==> src/rtl/nand_pkg.sv <==
// Shared definitions for the NAND command path: latch encodings, sequencer
// states, error codes and default ONFI timing constants.
package nand_pkg;

  localparam logic LATCH_CMD  = 1'b0;
  localparam logic LATCH_ADDR = 1'b1;

  typedef enum logic [2:0] {
    S_IDLE,
    S_ISSUE,
    S_WAIT_RISE,
    S_WAIT_FALL,
    S_NEXT,
    S_TWB,
    S_WAIT_RB,
    S_DONE
  } seq_state_t;

  localparam logic [1:0] ERR_NONE     = 2'd0;
  localparam logic [1:0] ERR_LATCH_TO = 2'd1;
  localparam logic [1:0] ERR_RB_TO    = 2'd2;
  localparam logic [1:0] ERR_NADDR    = 2'd3;

  localparam int MAX_ADDR_CYCLES_DEF = 5;
  localparam int T_WB_CYC            = 10;
  localparam int BUSY_TIMEOUT_CYC    = 64;
  localparam int RB_TIMEOUT_CYC      = 65535;

  // Picks address byte i out of the 40-bit address; bytes past 4 read as zero.
  function automatic logic [7:0] addr_byte(input logic [39:0] a, input logic [2:0] i);
    logic [7:0] b;
    b = 8'h00;
    for (int k = 0; k < 5; k++) begin
      if (i == 3'(k)) b = a[k*8 +: 8];
    end
    return b;
  endfunction

endpackage

==> src/rtl/nand_sync2.sv <==
// Two-flop synchroniser for the raw R/B# pin. Resets to 1 so the device
// reads as ready until the first real samples arrive.
module nand_sync2 (
  input  logic clk,
  input  logic rst,
  input  logic d,
  output logic q
);

  logic meta;

  // Two back-to-back flops; only q is used by downstream logic.
  always_ff @(posedge clk or posedge rst) begin
    if (rst) begin
      meta <= 1'b1;
      q    <= 1'b1;
    end else begin
      meta <= d;
      q    <= meta;
    end
  end

endmodule

==> src/rtl/nand_cmd_sequencer.sv <==
// Drives one latch unit through CMD1, address cycles, optional CMD2 and an
// optional tWB + R/B# wait for a single host request.
//
//  state       | meaning
//  ------------+-----------------------------------------------------
//  S_IDLE      | ready for a request
//  S_ISSUE     | lu_activate pulse for the current latch
//  S_WAIT_RISE | waiting for lu_busy to go high
//  S_WAIT_FALL | waiting for lu_busy to drop (latch complete)
//  S_NEXT      | pick next latch or move to tWB / done
//  S_TWB       | counting T_WB cycles after the last latch
//  S_WAIT_RB   | waiting for synchronised R/B# high
//  S_DONE      | one-cycle done pulse, err valid
module nand_cmd_sequencer
  import nand_pkg::*;
#(
  parameter int MAX_ADDR_CYCLES = MAX_ADDR_CYCLES_DEF,
  parameter int T_WB            = T_WB_CYC,
  parameter int BUSY_TIMEOUT    = BUSY_TIMEOUT_CYC,
  parameter int RB_TIMEOUT      = RB_TIMEOUT_CYC
) (
  input  logic        clk,
  input  logic        rst,
  input  logic        req_valid,
  output logic        req_ready,
  input  logic [7:0]  req_cmd1,
  input  logic [39:0] req_addr,
  input  logic [2:0]  req_naddr,
  input  logic        req_has_cmd2,
  input  logic [7:0]  req_cmd2,
  input  logic        req_wait_rb,
  output logic        done,
  output logic        err,
  output logic [1:0]  err_code,
  output logic        busy,
  output logic        lu_activate,
  output logic        lu_type,
  output logic [15:0] lu_data,
  input  logic        lu_busy,
  input  logic        nand_rb_n
);

  seq_state_t  state, state_nx;
  logic [15:0] tmr;
  logic [2:0]  addr_idx, addr_nx;
  logic        cmd2_sent;
  logic [39:0] addr_q;
  logic [2:0]  naddr_q;
  logic        has_cmd2_q, wait_rb_q;
  logic [7:0]  cmd2_q;
  logic        err_q;
  logic        rb_sync;
  logic        fin_err;
  logic [1:0]  fin_code;
  logic        item_type, item_cmd2;
  logic [7:0]  item_byte;

  nand_sync2 u_rb_sync (
    .clk (clk),
    .rst (rst),
    .d   (nand_rb_n),
    .q   (rb_sync)
  );

  assign req_ready   = (state == S_IDLE) && !rst;
  assign done        = (state == S_DONE);
  assign err         = done && err_q;
  assign busy        = (state != S_IDLE);
  assign lu_activate = (state == S_ISSUE);

  // Next state, the next latch item and the completion status.
  always_comb begin
    state_nx  = state;
    fin_err   = 1'b0;
    fin_code  = ERR_NONE;
    item_type = LATCH_CMD;
    item_byte = 8'h00;
    item_cmd2 = 1'b0;
    addr_nx   = addr_idx + ((lu_type == LATCH_ADDR) ? 3'd1 : 3'd0);
    case (state)
      S_IDLE: begin
        if (req_valid) begin
          if (req_naddr > 3'(MAX_ADDR_CYCLES)) begin
            state_nx = S_DONE;
            fin_err  = 1'b1;
            fin_code = ERR_NADDR;
          end else begin
            state_nx = S_ISSUE;
          end
        end
      end
      S_ISSUE: state_nx = S_WAIT_RISE;
      S_WAIT_RISE: begin
        if (lu_busy) state_nx = S_WAIT_FALL;
        else if (tmr == 16'd0) begin
          state_nx = S_DONE;
          fin_err  = 1'b1;
          fin_code = ERR_LATCH_TO;
        end
      end
      S_WAIT_FALL: begin
        if (!lu_busy) state_nx = S_NEXT;
        else if (tmr == 16'd0) begin
          state_nx = S_DONE;
          fin_err  = 1'b1;
          fin_code = ERR_LATCH_TO;
        end
      end
      S_NEXT: begin
        if (addr_nx < naddr_q) begin
          state_nx  = S_ISSUE;
          item_type = LATCH_ADDR;
          item_byte = addr_byte(addr_q, addr_nx);
        end else if (has_cmd2_q && !cmd2_sent) begin
          state_nx  = S_ISSUE;
          item_byte = cmd2_q;
          item_cmd2 = 1'b1;
        end else if (wait_rb_q) begin
          state_nx = S_TWB;
        end else begin
          state_nx = S_DONE;
        end
      end
      S_TWB: if (tmr == 16'd0) state_nx = S_WAIT_RB;
      S_WAIT_RB: begin
        if (rb_sync) state_nx = S_DONE;
        else if (tmr == 16'd0) begin
          state_nx = S_DONE;
          fin_err  = 1'b1;
          fin_code = ERR_RB_TO;
        end
      end
      S_DONE:  state_nx = S_IDLE;
      default: state_nx = S_IDLE;
    endcase
  end

  // State, timeout down-counter (reloaded on every state entry) and request context.
  always_ff @(posedge clk or posedge rst) begin
    if (rst) begin
      state      <= S_IDLE;
      tmr        <= 16'd0;
      addr_idx   <= 3'd0;
      cmd2_sent  <= 1'b0;
      addr_q     <= 40'd0;
      naddr_q    <= 3'd0;
      has_cmd2_q <= 1'b0;
      cmd2_q     <= 8'h00;
      wait_rb_q  <= 1'b0;
      lu_type    <= LATCH_CMD;
      lu_data    <= 16'h0000;
      err_q      <= 1'b0;
      err_code   <= ERR_NONE;
    end else begin
      state <= state_nx;
      if (state_nx != state) begin
        case (state_nx)
          S_WAIT_RISE, S_WAIT_FALL: tmr <= 16'(BUSY_TIMEOUT);
          S_TWB:                    tmr <= 16'(T_WB - 1);
          S_WAIT_RB:                tmr <= 16'(RB_TIMEOUT);
          default:                  tmr <= 16'd0;
        endcase
      end else if (tmr != 16'd0) begin
        tmr <= tmr - 16'd1;
      end
      if (state == S_IDLE && req_valid) begin
        addr_q     <= req_addr;
        naddr_q    <= req_naddr;
        has_cmd2_q <= req_has_cmd2;
        cmd2_q     <= req_cmd2;
        wait_rb_q  <= req_wait_rb;
        addr_idx   <= 3'd0;
        cmd2_sent  <= 1'b0;
        err_q      <= fin_err;
        err_code   <= fin_code;
        if (state_nx == S_ISSUE) begin
          lu_type <= LATCH_CMD;
          lu_data <= {8'h00, req_cmd1};
        end
      end else if (state_nx == S_DONE && state != S_DONE) begin
        err_q    <= fin_err;
        err_code <= fin_code;
      end
      if (state == S_NEXT) begin
        addr_idx <= addr_nx;
        if (state_nx == S_ISSUE) begin
          lu_type <= item_type;
          lu_data <= {8'h00, item_byte};
          if (item_cmd2) cmd2_sent <= 1'b1;
        end
      end
    end
  end

endmodule

==> config.mk <==
export PLATFORM = ihp-sg13g2
export DESIGN_NAME = nand_cmd_sequencer
export DESIGN_NICKNAME = d
export VERILOG_FILES = /design/src/rtl/nand_pkg.sv /design/src/rtl/nand_sync2.sv /design/src/rtl/nand_cmd_sequencer.sv
export SDC_FILE = /design/constraint.sdc
export NUM_CORES = 1
export LEC_CHECK = 0
export BUFFER_PORTS_ARGS = -buffer_cell sg13g2_buf_2
export CORE_MARGIN = 25
export CORE_UTILIZATION = 50
export CTS_CLUSTER_SIZE = 6
export DETAILED_ROUTE_END_ITERATION = 8
export PLACE_DENSITY = 0.84
export SLEW_MARGIN = 15
export SYNTH_ARGS = -nofsm -noshare
export SYNTH_HDL_FRONTEND = slang
export SYNTH_HIERARCHICAL = 1
export SYNTH_SLANG_ARGS = --single-unit
==> constraint.sdc <==
create_clock -name clk -period 3.2 [get_ports clk]
set_input_delay 0.32 -clock clk [delete_from_list [all_inputs] [get_ports clk]]
set_output_delay 0.32 -clock clk [all_outputs]
set_load 0.005 [all_outputs]
# After elaboration in Yosys (flattened, before gate mapping)
# Cells that the tools add are included.
[totals]
regBits = 98
out_inout_bits = 24
[classes]
eq_ne = 19
addsub = 2
magnitude_cmp = 2
mux = 59
reduce_logical = 16
[op_table]
columns = ["op", "count"]
rows = [
  ["16-bit two-way mux", 6],
  ["8-bit two-way mux", 7],
  ["16-bit case mux with 3 select lines", 1],
  ["3-bit two-way mux", 11],
  ["3-bit == test (second input constant)", 8],
  ["1-bit two-way mux", 24],
  ["3-bit case mux with 8 select lines", 1],
  ["3-bit by 2-bit == test with 1-bit output (second input constant)", 6],
  ["16-bit zero test", 1],
  ["16-bit nonzero test", 1],
  ["16-bit by 1-bit subtractor with 16-bit output (second input constant)", 1],
  ["2-bit two-way mux", 7],
  ["3-bit by 1-bit == test with 1-bit output (second input constant)", 3],
  ["2-bit case mux with 4 select lines", 1],
  ["3-bit zero test", 2],
  ["2-bit nonzero test", 3],
  ["1-bit logical AND", 5],
  ["1-bit case mux with 4 select lines", 1],
  ["3-bit by 1-bit adder with 3-bit output", 1],
  ["3-bit > comparator (second input constant)", 1],
  ["3-bit < comparator", 1],
  ["3-bit inequality test", 1],
  ["3-bit inequality test (second input constant)", 1],
  ["3-bit nonzero test", 1],
  ["other kinds (2)", 3],
]

# Longest topological paths before layout
# Gate-level depths: netlist (run 1).
[logic_depth]
ltp_word = 11
mapped_depth = 12
mapped_depth_nobuf = 9

# By module
# Netlist (run 1), hierarchy kept.
[by_module_without_submodules]
columns = ["module", "n_inst", "area_each_um2", "cells_each"]
rows = [
  ["nand_cmd_sequencer", 1, 9004.2, 468],
  ["nand_sync2", 1, 119.8, 5],
]

# Worst setup path after synthesis (run 1)
# No wires, ideal clock.
[synth_timing]
kind = "reg-to-reg"
start = "reg tmr[0]"
end = "reg lu_data[7]"
path_slack_ps = 1709
required_time_ps = 3068
stages_incl_launch_ff = 11
arrival_time_ps = 1359
path_buffers = 3
path_cell_list = "dfrbpq_1 -> nor4_2 -> and4_1 -> buf_8 -> a22oi_1 -> and2_1 -> buf_4 -> or3_1 -> buf_8 -> mux2_1 -> a22oi_1"
[synth_via]
elab_chain_cells = 9
[synth_rtl]
columns = ["item", "line_no", "text"]
rows = [
  ["from (decl)", "nand_cmd_sequencer.sv:44", "logic [15:0] tmr;"],
  ["from (signal assigned)", "nand_cmd_sequencer.sv:158", "S_WAIT_RISE, S_WAIT_FALL: tmr <= 16'(BUSY_TIMEOUT);"],
  ["from (signal assigned)", "nand_cmd_sequencer.sv:159", "S_TWB: tmr <= 16'(T_WB - 1);"],
  ["from (signal assigned)", "nand_cmd_sequencer.sv:160", "S_WAIT_RB: tmr <= 16'(RB_TIMEOUT);"],
  ["16-bit zero test *", "--", ""],
  ["3-bit two-way mux", "nand_cmd_sequencer.sv:95, nand_cmd_sequencer.sv:103, nand_cmd_sequencer.sv:127", ""],
  ["3-bit two-way mux (on tied branches)", "nand_cmd_sequencer.sv:126, nand_cmd_sequencer.sv:94, nand_cmd_sequencer.sv:102", ""],
  ["3-bit case mux with 8 select lines *", "nand_cmd_sequencer.sv:80", "case (state)"],
  ["3-bit by 1-bit == test with 1-bit output *", "nand_cmd_sequencer.sv:176, nand_cmd_sequencer.sv:186", ""],
  ["16-bit two-way mux", "nand_cmd_sequencer.sv:176", "if (state_nx == S_ISSUE) begin"],
  ["16-bit two-way mux", "nand_cmd_sequencer.sv:166", "if (state == S_IDLE && req_valid) begin"],
  ["16-bit two-way mux", "nand_cmd_sequencer.sv:186", "if (state_nx == S_ISSUE) begin"],
  ["16-bit two-way mux *", "nand_cmd_sequencer.sv:184", "if (state == S_NEXT) begin"],
  ["to (signal assigned)", "nand_cmd_sequencer.sv:178", "lu_data <= {8'h00, req_cmd1};"],
  ["to (signal assigned)", "nand_cmd_sequencer.sv:188", "lu_data <= {8'h00, item_byte};"],
  ["to (decl)", "nand_cmd_sequencer.sv:38", "output logic [15:0] lu_data,"],
]
# Mark *: on every way between the ends. The rest lies on a longest branch, timed or not.
# A chain may end at the register's enable or synchronous reset.

# Worst setup path after layout (run 1)
[layout_timing]
start = "reg tmr[0]"
end = "reg tmr[8]"
[layout_via]
elab_chain_cells = 8
[layout_rtl]
columns = ["item", "line_no", "text"]
rows = [
  ["16-bit zero test", "--", ""],
  ["3-bit two-way mux", "nand_cmd_sequencer.sv:95, nand_cmd_sequencer.sv:103, nand_cmd_sequencer.sv:127", ""],
  ["3-bit two-way mux (on tied branches)", "nand_cmd_sequencer.sv:126, nand_cmd_sequencer.sv:94, nand_cmd_sequencer.sv:102", ""],
  ["3-bit case mux with 8 select lines", "nand_cmd_sequencer.sv:80", ""],
  ["3-bit by 2-bit == test with 1-bit output", "nand_cmd_sequencer.sv:157", "case (state_nx)"],
  ["2-bit OR reduction", "nand_cmd_sequencer.sv:157", ""],
  ["16-bit case mux with 3 select lines", "nand_cmd_sequencer.sv:157", ""],
  ["16-bit two-way mux", "nand_cmd_sequencer.sv:156", "if (state_nx != state) begin"],
]
# Parallel ways exist; a longest one is shown, timed or not. The select of a mux whose other input is x is not followed.

==> results.json, run 1 <==
{
  "numPortBuffers": 89,
  "rsz0062_at_grt": "no",
  "synth_nets": 539,
  "clk-insertion-delay-late_ns": 0.34,
  "cts_tree": "built",
  "core_area_um2": 17800,
  "num_io_pins": 90,
  "start_util_pct": 51.3,
  "finalSetupViolCount": 0,
  "cp-start-kind": "flip-flop",
  "max_slew.worst_pin.slew_ns": 0.485,
  "clock_sinks": 98,
  "ant_nets": 0,
  "hp-class": "input port to flip-flop",
  "fin_util_pct": 57.8,
  "grt_pass1_vias": 3915,
  "vias_per_cell": 6.40,
  "max_cap_viol_count": 0,
  "n_tap_cell": 0,
  "dr_wl_metal4_um": 592,
  "endpoint_kind": "flip-flop",
  "ir_drop_uv": 5330,
  "routed_wl_um": 17700,
  "cts_buffers": 17,
  "synth_area_leader_cell": "dfrbpq_1",
  "die_h_um": 185,
  "drv_fanout": 1,
  "dr.max_layer_used": "Metal4",
  "syn-instance-count": 473,
  "synth_seq_cells": 98,
  "power.density_nw_per_um2": 456,
  "max_freq_mhz": 458,
  "cts_hold_buf": 0,
  "netlist.area_leader.share_pct": 52.6,
  "cts_root_buf": "buf_4",
  "ys_warn_count": 4,
  "grt_max_degree": 17,
  "yosys-top-cells-area": "dfrbpq_1 53%, mux2_1 15%, o21ai_1 5.0%",
  "final.min_clock_period_ns": 2.18,
  "syn-mean-instance-area_um2": 19.3,
  "maxSlewViolCount": 0,
  "final_cell_mix": "98 x dfrbpq_1, 89 x buf_2, 74 x mux2_1",
  "drive_gt1_share_pct": 19.0,
  "arrival_ns": 2.40,
  "antenna_cells": 0,
  "grt_pass1_wl_um": 27100,
  "p_leak_uw": 0.535,
  "setup-tns-final_ns": 0,
  "yosysSeqAreaShare_pct": 52.6,
  "final_nets": 654,
  "rows": 35,
  "syn2layout_area_growth_pct": 12.6,
  "hpwl_um": 14300,
  "period_share_pct": 68.3,
  "cts_setup_buffers": 0,
  "wl_per_cell_um": 29.5,
  "path_class": "flip-flop to flip-flop",
  "wl_metal3_um": 7760,
  "final_common_cell": "dfrbpq_1",
  "htreeDepth": 4,
  "vias": 3840,
  "hold_viol_final": 0,
  "relSlewSlack_pct": 80.6,
  "first_pass_iters": 5,
  "drc": 0,
  "ys_types": 32,
  "violations": "fanout limit",
  "antenna_found_initial": 0,
  "die_area_um2": 34300,
  "cts_resized": 0,
  "drtIter0Drc": 215,
  "grt-ovfl-total": 0,
  "crit_required_ns": 3.41,
  "clkTransAtPathRegs_ns": 0.04,
  "skew_ns": 0.00732,
  "track_usage_pct": 7.06,
  "wl_metal2_um": 9340,
  "die_x_um": 185,
  "status": "complete, but fails checks",
  "worstPathMaxFanout": 8,
  "clockBufferDepth": 2,
  "gp_congestion": 0.529,
  "syn-cell-area_um2": 9120
}
==> layer usage <==
metal	GRT usage, %	up-vias
Metal5	0	-
Metal4	0.0264	0
Metal3	11.0	130
Metal2	18.0	1727
Metal1	-	1983
==> synthesized netlist by cell type (all sizes together) <==
master / n
nand4: 5
nor3: 8
or3: 5
a21oi: 13
a221oi: 8
nor2b: 11
xnor2: 8
xor2: 5
a21o: 4
and3: 8
buf: 38
o21ai: 50
nor2: 16
or4: 1
a22oi: 17
and4: 1
inv: 21
nand3b: 3
dfrbpq: 98
mux2: 74
or2: 4
nand3: 16
nor4: 6
and2: 16
nand2: 26
nand2b: 11
==> through the flow <==
step | setup slack (ns) | cell area [um^2] | power [uW] | cells | hold slack, ns
finish | 1.02 | 10300 | 4690 | 600 | 0.0843
global route | 0.802 | 10300 | 4940 | 600 | 0.0464
CTS | 1.05 | 10300 | 4690 | 600 | 0.0722
detailed placement | 1.07 | 9810 | 3990 | 569 | 0.187
global placement | 1.18 | 9810 | 3920 | 569 | 0.186
floorplan | 1.02 | 9120 | 3720 | 473 | 0.184
==> kinds of logic after synthesis <==
kind of cell,share of synthesized area [%]
AND/OR/NAND/NOR,14.2
flip-flops,52.6
AO/OA/AOI/OAI,10.1
multiplexers,14.7
buffers and inverters,6.30
XOR/XNOR,2.07
==> worst max-delay path, stage by stage, from the launching register on <==
cell and delay, ns:
dfrbpq_1 0.23, nor4_2 0.25, nand4_1 0.48, a21o_1 0.24
and3_1 0.09, o21ai_1 0.25, nand2b_2 0.20, buf_1 0.20
o21ai_1 0.10
==> final timing paths <==
check,start,end,slack (ns),depth (start not counted)
min reg2reg,u_rb_sync/meta$_DFF_PP1_,u_rb_sync/q$_DFF_PP1_,0.20,0
min,nand_rb_n,u_rb_sync/meta$_DFF_PP1_,0.08,2
min in group asynchronous,rst,u_rb_sync/meta$_DFF_PP1_,0.19,2
max reg2reg,tmr[0]$_DFFE_PP0P_,tmr[8]$_DFFE_PP0P_,1.02,8
max,tmr[0]$_DFFE_PP0P_,tmr[8]$_DFFE_PP0P_,1.02,8
max in group asynchronous,rst,cmd2_q[1]$_DFFE_PP0P_,2.05,6
==> flip-flops by register name, summed over array words and instances, names as in the netlist <==
register,flops
addr_idx,3
lu_type,1
cmd2_q,8
lu_data,16
u_rb_sync/meta,1
naddr_q,3
u_rb_sync/q,1
tmr,16
addr_q,40
wait_rb_q,1
err_code,2
state,3
has_cmd2_q,1
err_q,1
cmd2_sent,1
==> where the power goes <==
group / total, uW / switching [uW] / internal, uW
logic: 1470 / 745 / 720
registers: 2520 / 205 / 2310
clock network: 704 / 313 / 391
total: 4690 / 1260 / 3420
==> final cells by class <==
cell class	count	area (um^2)
Fill cell	931	7510
Sequential cell	98	4800
Multi-Input combinational cell	316	3750
Timing Repair Buffer	134	1130
Clock buffer	17	392
Inverter	21	122
Clock inverter	14	76.2
No activity file was read; power rests on OpenSTA's default activity.
==> inputs of run 2 (changes only) <==
--- a/config.mk
+++ b/config.mk
@@ -10,7 +10,7 @@
 export CORE_UTILIZATION = 50
 export CTS_CLUSTER_SIZE = 6
 export DETAILED_ROUTE_END_ITERATION = 8
-export PLACE_DENSITY = 0.84
+export PLACE_DENSITY = 0.87
 export SLEW_MARGIN = 15
 export SYNTH_ARGS = -nofsm -noshare
 export SYNTH_HDL_FRONTEND = slang
==> constraint.sdc (replaced) <==
create_clock -name clk -period 1.8 [get_ports clk]
set_input_delay 0.18 -clock clk [delete_from_list [all_inputs] [get_ports clk]]
set_output_delay 0.18 -clock clk [all_outputs]
set_load 0.005 [all_outputs]
==> results.json, run 2 (synthesis results as in run 1) <==
{
  "rsz0062_at_grt": "no",
  "final_area_um2": 10500,
  "rows": 35,
  "crit_required_ns": 2.01,
  "max_cap_viol_count": 0,
  "dp.cells": 581,
  "cts_root_buf": "buf_4",
  "dr_wl_metal4_um": 650,
  "maxSlewViolCount": 0,
  "vias_per_cell": 6.44,
  "gp_congestion": 0.538,
  "drtIter0Drc": 195,
  "die_area_um2": 34300,
  "final_nets": 670,
  "path_class": "flip-flop to flip-flop",
  "p_leak_uw": 0.523,
  "final_cell_mix": "98 x dfrbpq_1, 91 x buf_2, 74 x mux2_1",
  "switching_share_pct": 27.3,
  "max_freq_mhz": 598,
  "relSlewSlack_pct": 82.0,
  "cts_buffers": 17,
  "wl_metal3_um": 7990,
  "arrival_ns": 1.88,
  "core_area_um2": 17800,
  "drive_gt1_share_pct": 20.0,
  "status": "complete, but fails checks",
  "setup-tns-final_ns": 0,
  "ir_drop_uv": 9160,
  "dr.max_layer_used": "Metal5",
  "violations": "fanout limit",
  "power_uw": 8480,
  "final.min_clock_period_ns": 1.67,
  "grt_pass1_vias": 4120,
  "worstPathMaxFanout": 8,
  "die_x_um": 185,
  "first_pass_iters": 4,
  "wl_metal2_um": 9980,
  "die_h_um": 185,
  "final_cells": 616,
  "combinationalPowerShare_pct": 32.5,
  "antenna_cells": 0,
  "grt_pass1_wl_um": 28500,
  "ant_nets": 0,
  "clkPwrFrac_pct": 14.6,
  "top_register": "addr_q",
  "dpl_cell_area_um2": 9920,
  "track_usage_pct": 7.43,
  "hpwl_um": 15200,
  "vias": 3969,
  "syn2layout_area_growth_pct": 14.7,
  "drv_fanout": 1,
  "power.density_nw_per_um2": 810,
  "grt_max_degree": 17,
  "clk-insertion-delay-late_ns": 0.34,
  "skew_ns": 0.00577,
  "clock_sinks": 98,
  "drc": 0,
  "endpoint_kind": "flip-flop",
  "fillers": 928,
  "largest_reg_flops": 40,
  "internal-power_uw": 6160,
  "finalSetupViolCount": 0,
  "htreeDepth": 4,
  "period_share_pct": 93.0,
  "wl_per_cell_um": 30.2,
  "power.switching_uw": 2320,
  "grt-ovfl-total": 0,
  "num_io_pins": 90,
  "routed_wl_um": 18600,
  "max_slew.worst_pin.slew_ns": 0.450,
  "clkTransAtPathRegs_ns": 0.04,
  "numPortBuffers": 89,
  "clockBufferDepth": 2,
  "hold_viol_final": 0,
  "reg.largest.list": "addr_q: 40 flops, lu_data: 16 flops, tmr: 16 flops",
  "n_tap_cell": 0,
  "cts_tree": "built",
  "start_util_pct": 51.3,
  "cp-start-kind": "flip-flop",
  "power_frac_seq_pct": 52.9,
  "antenna_found_initial": 0,
  "hp-class": "input port to flip-flop",
  "final_common_cell": "dfrbpq_1"
}
## run 2: changes by cell type in the layout (fill, tap and decap cells not counted), moves of 2 or more
cell,change
buf_4,+2
buf_1,+8
dlygate4sd3_1,+3
buf_2,+2
## run 2: path summary, 6_finish.rpt
check / from / end / slack [ns] / cells past startpoint
min in group asynchronous: rst / u_rb_sync/q$_DFF_PP1_ / 0.06 / 2
worst max register to register: lu_type$_DFF_PP0_ / tmr[14]$_DFFE_PP0P_ / 0.13 / 8
worst min-delay path: req_addr[9] / addr_q[9]$_DFFE_PP0P_ / 0.03 / 2
worst max-delay path: lu_type$_DFF_PP0_ / tmr[14]$_DFFE_PP0P_ / 0.13 / 8
worst min register to register: u_rb_sync/meta$_DFF_PP1_ / u_rb_sync/q$_DFF_PP1_ / 0.20 / 0
max in group asynchronous: rst / tmr[2]$_DFFE_PP0P_ / 1.13 / 4
## run 2: repair_timing
action / in CTS / in global routing
setup endpoints to repair: 0 / 28
hold endpoints to repair: 1 / 2
gates resized for setup: 0 / 3
hold buffers: 1 / 2
setup buffers: 0 / 1
## run 2: routing by layer
metal,vias to the layer above,global-route usage (%)
Metal1,2018,-
Metal3,123,11.2
Metal4,2,0.0660
Metal2,1826,19.4
Metal5,-,0
## run 2: worst max-delay path, cell delays in order (launching register included)
cell and delay, ns:
dfrbpq_1 0.27, and3_1 0.26, xnor2_1 0.18, a22oi_1 0.11
o21ai_1 0.15, o21ai_1 0.14, nand2b_2 0.18, buf_1 0.15
o21ai_1 0.11
## run 2: per-stage QoR
stage / utilization (%) / setup slack (ns) / hold slack [ns]
after floorplan: - / 0.309 / 0.184
after CTS: 58.5 / 0.0420 / 0.00949
after global routing: 58.9 / 0.000903 / 0.00274
after global placement: 55.8 / 0.179 / 0.184
after detailed placement: 55.8 / 0.0680 / 0.187
final: 58.9 / 0.126 / 0.0252
## run 2: cell type report
type                            count  area (um^2)  share of cell area [%]
Multi-Input combinational cell    316         3760                    36.0
Inverter                           21          123                    1.18
Sequential cell                    98         4800                    45.9
Clock buffer                       17          392                    3.74
Timing Repair Buffer              150         1310                    12.5
Clock inverter                     14         76.2                   0.728
## run 2: power by group through the flow
stage / logic (uW) / clock network (uW) / registers (uW)
global placement: 2550 / 0 / 4470
CTS: 2720 / 1250 / 4490
floorplan: 2240 / 0 / 4360
global route: 3030 / 1330 / 4560
detailed placement: 2700 / 0 / 4510
finish: 2760 / 1230 / 4480
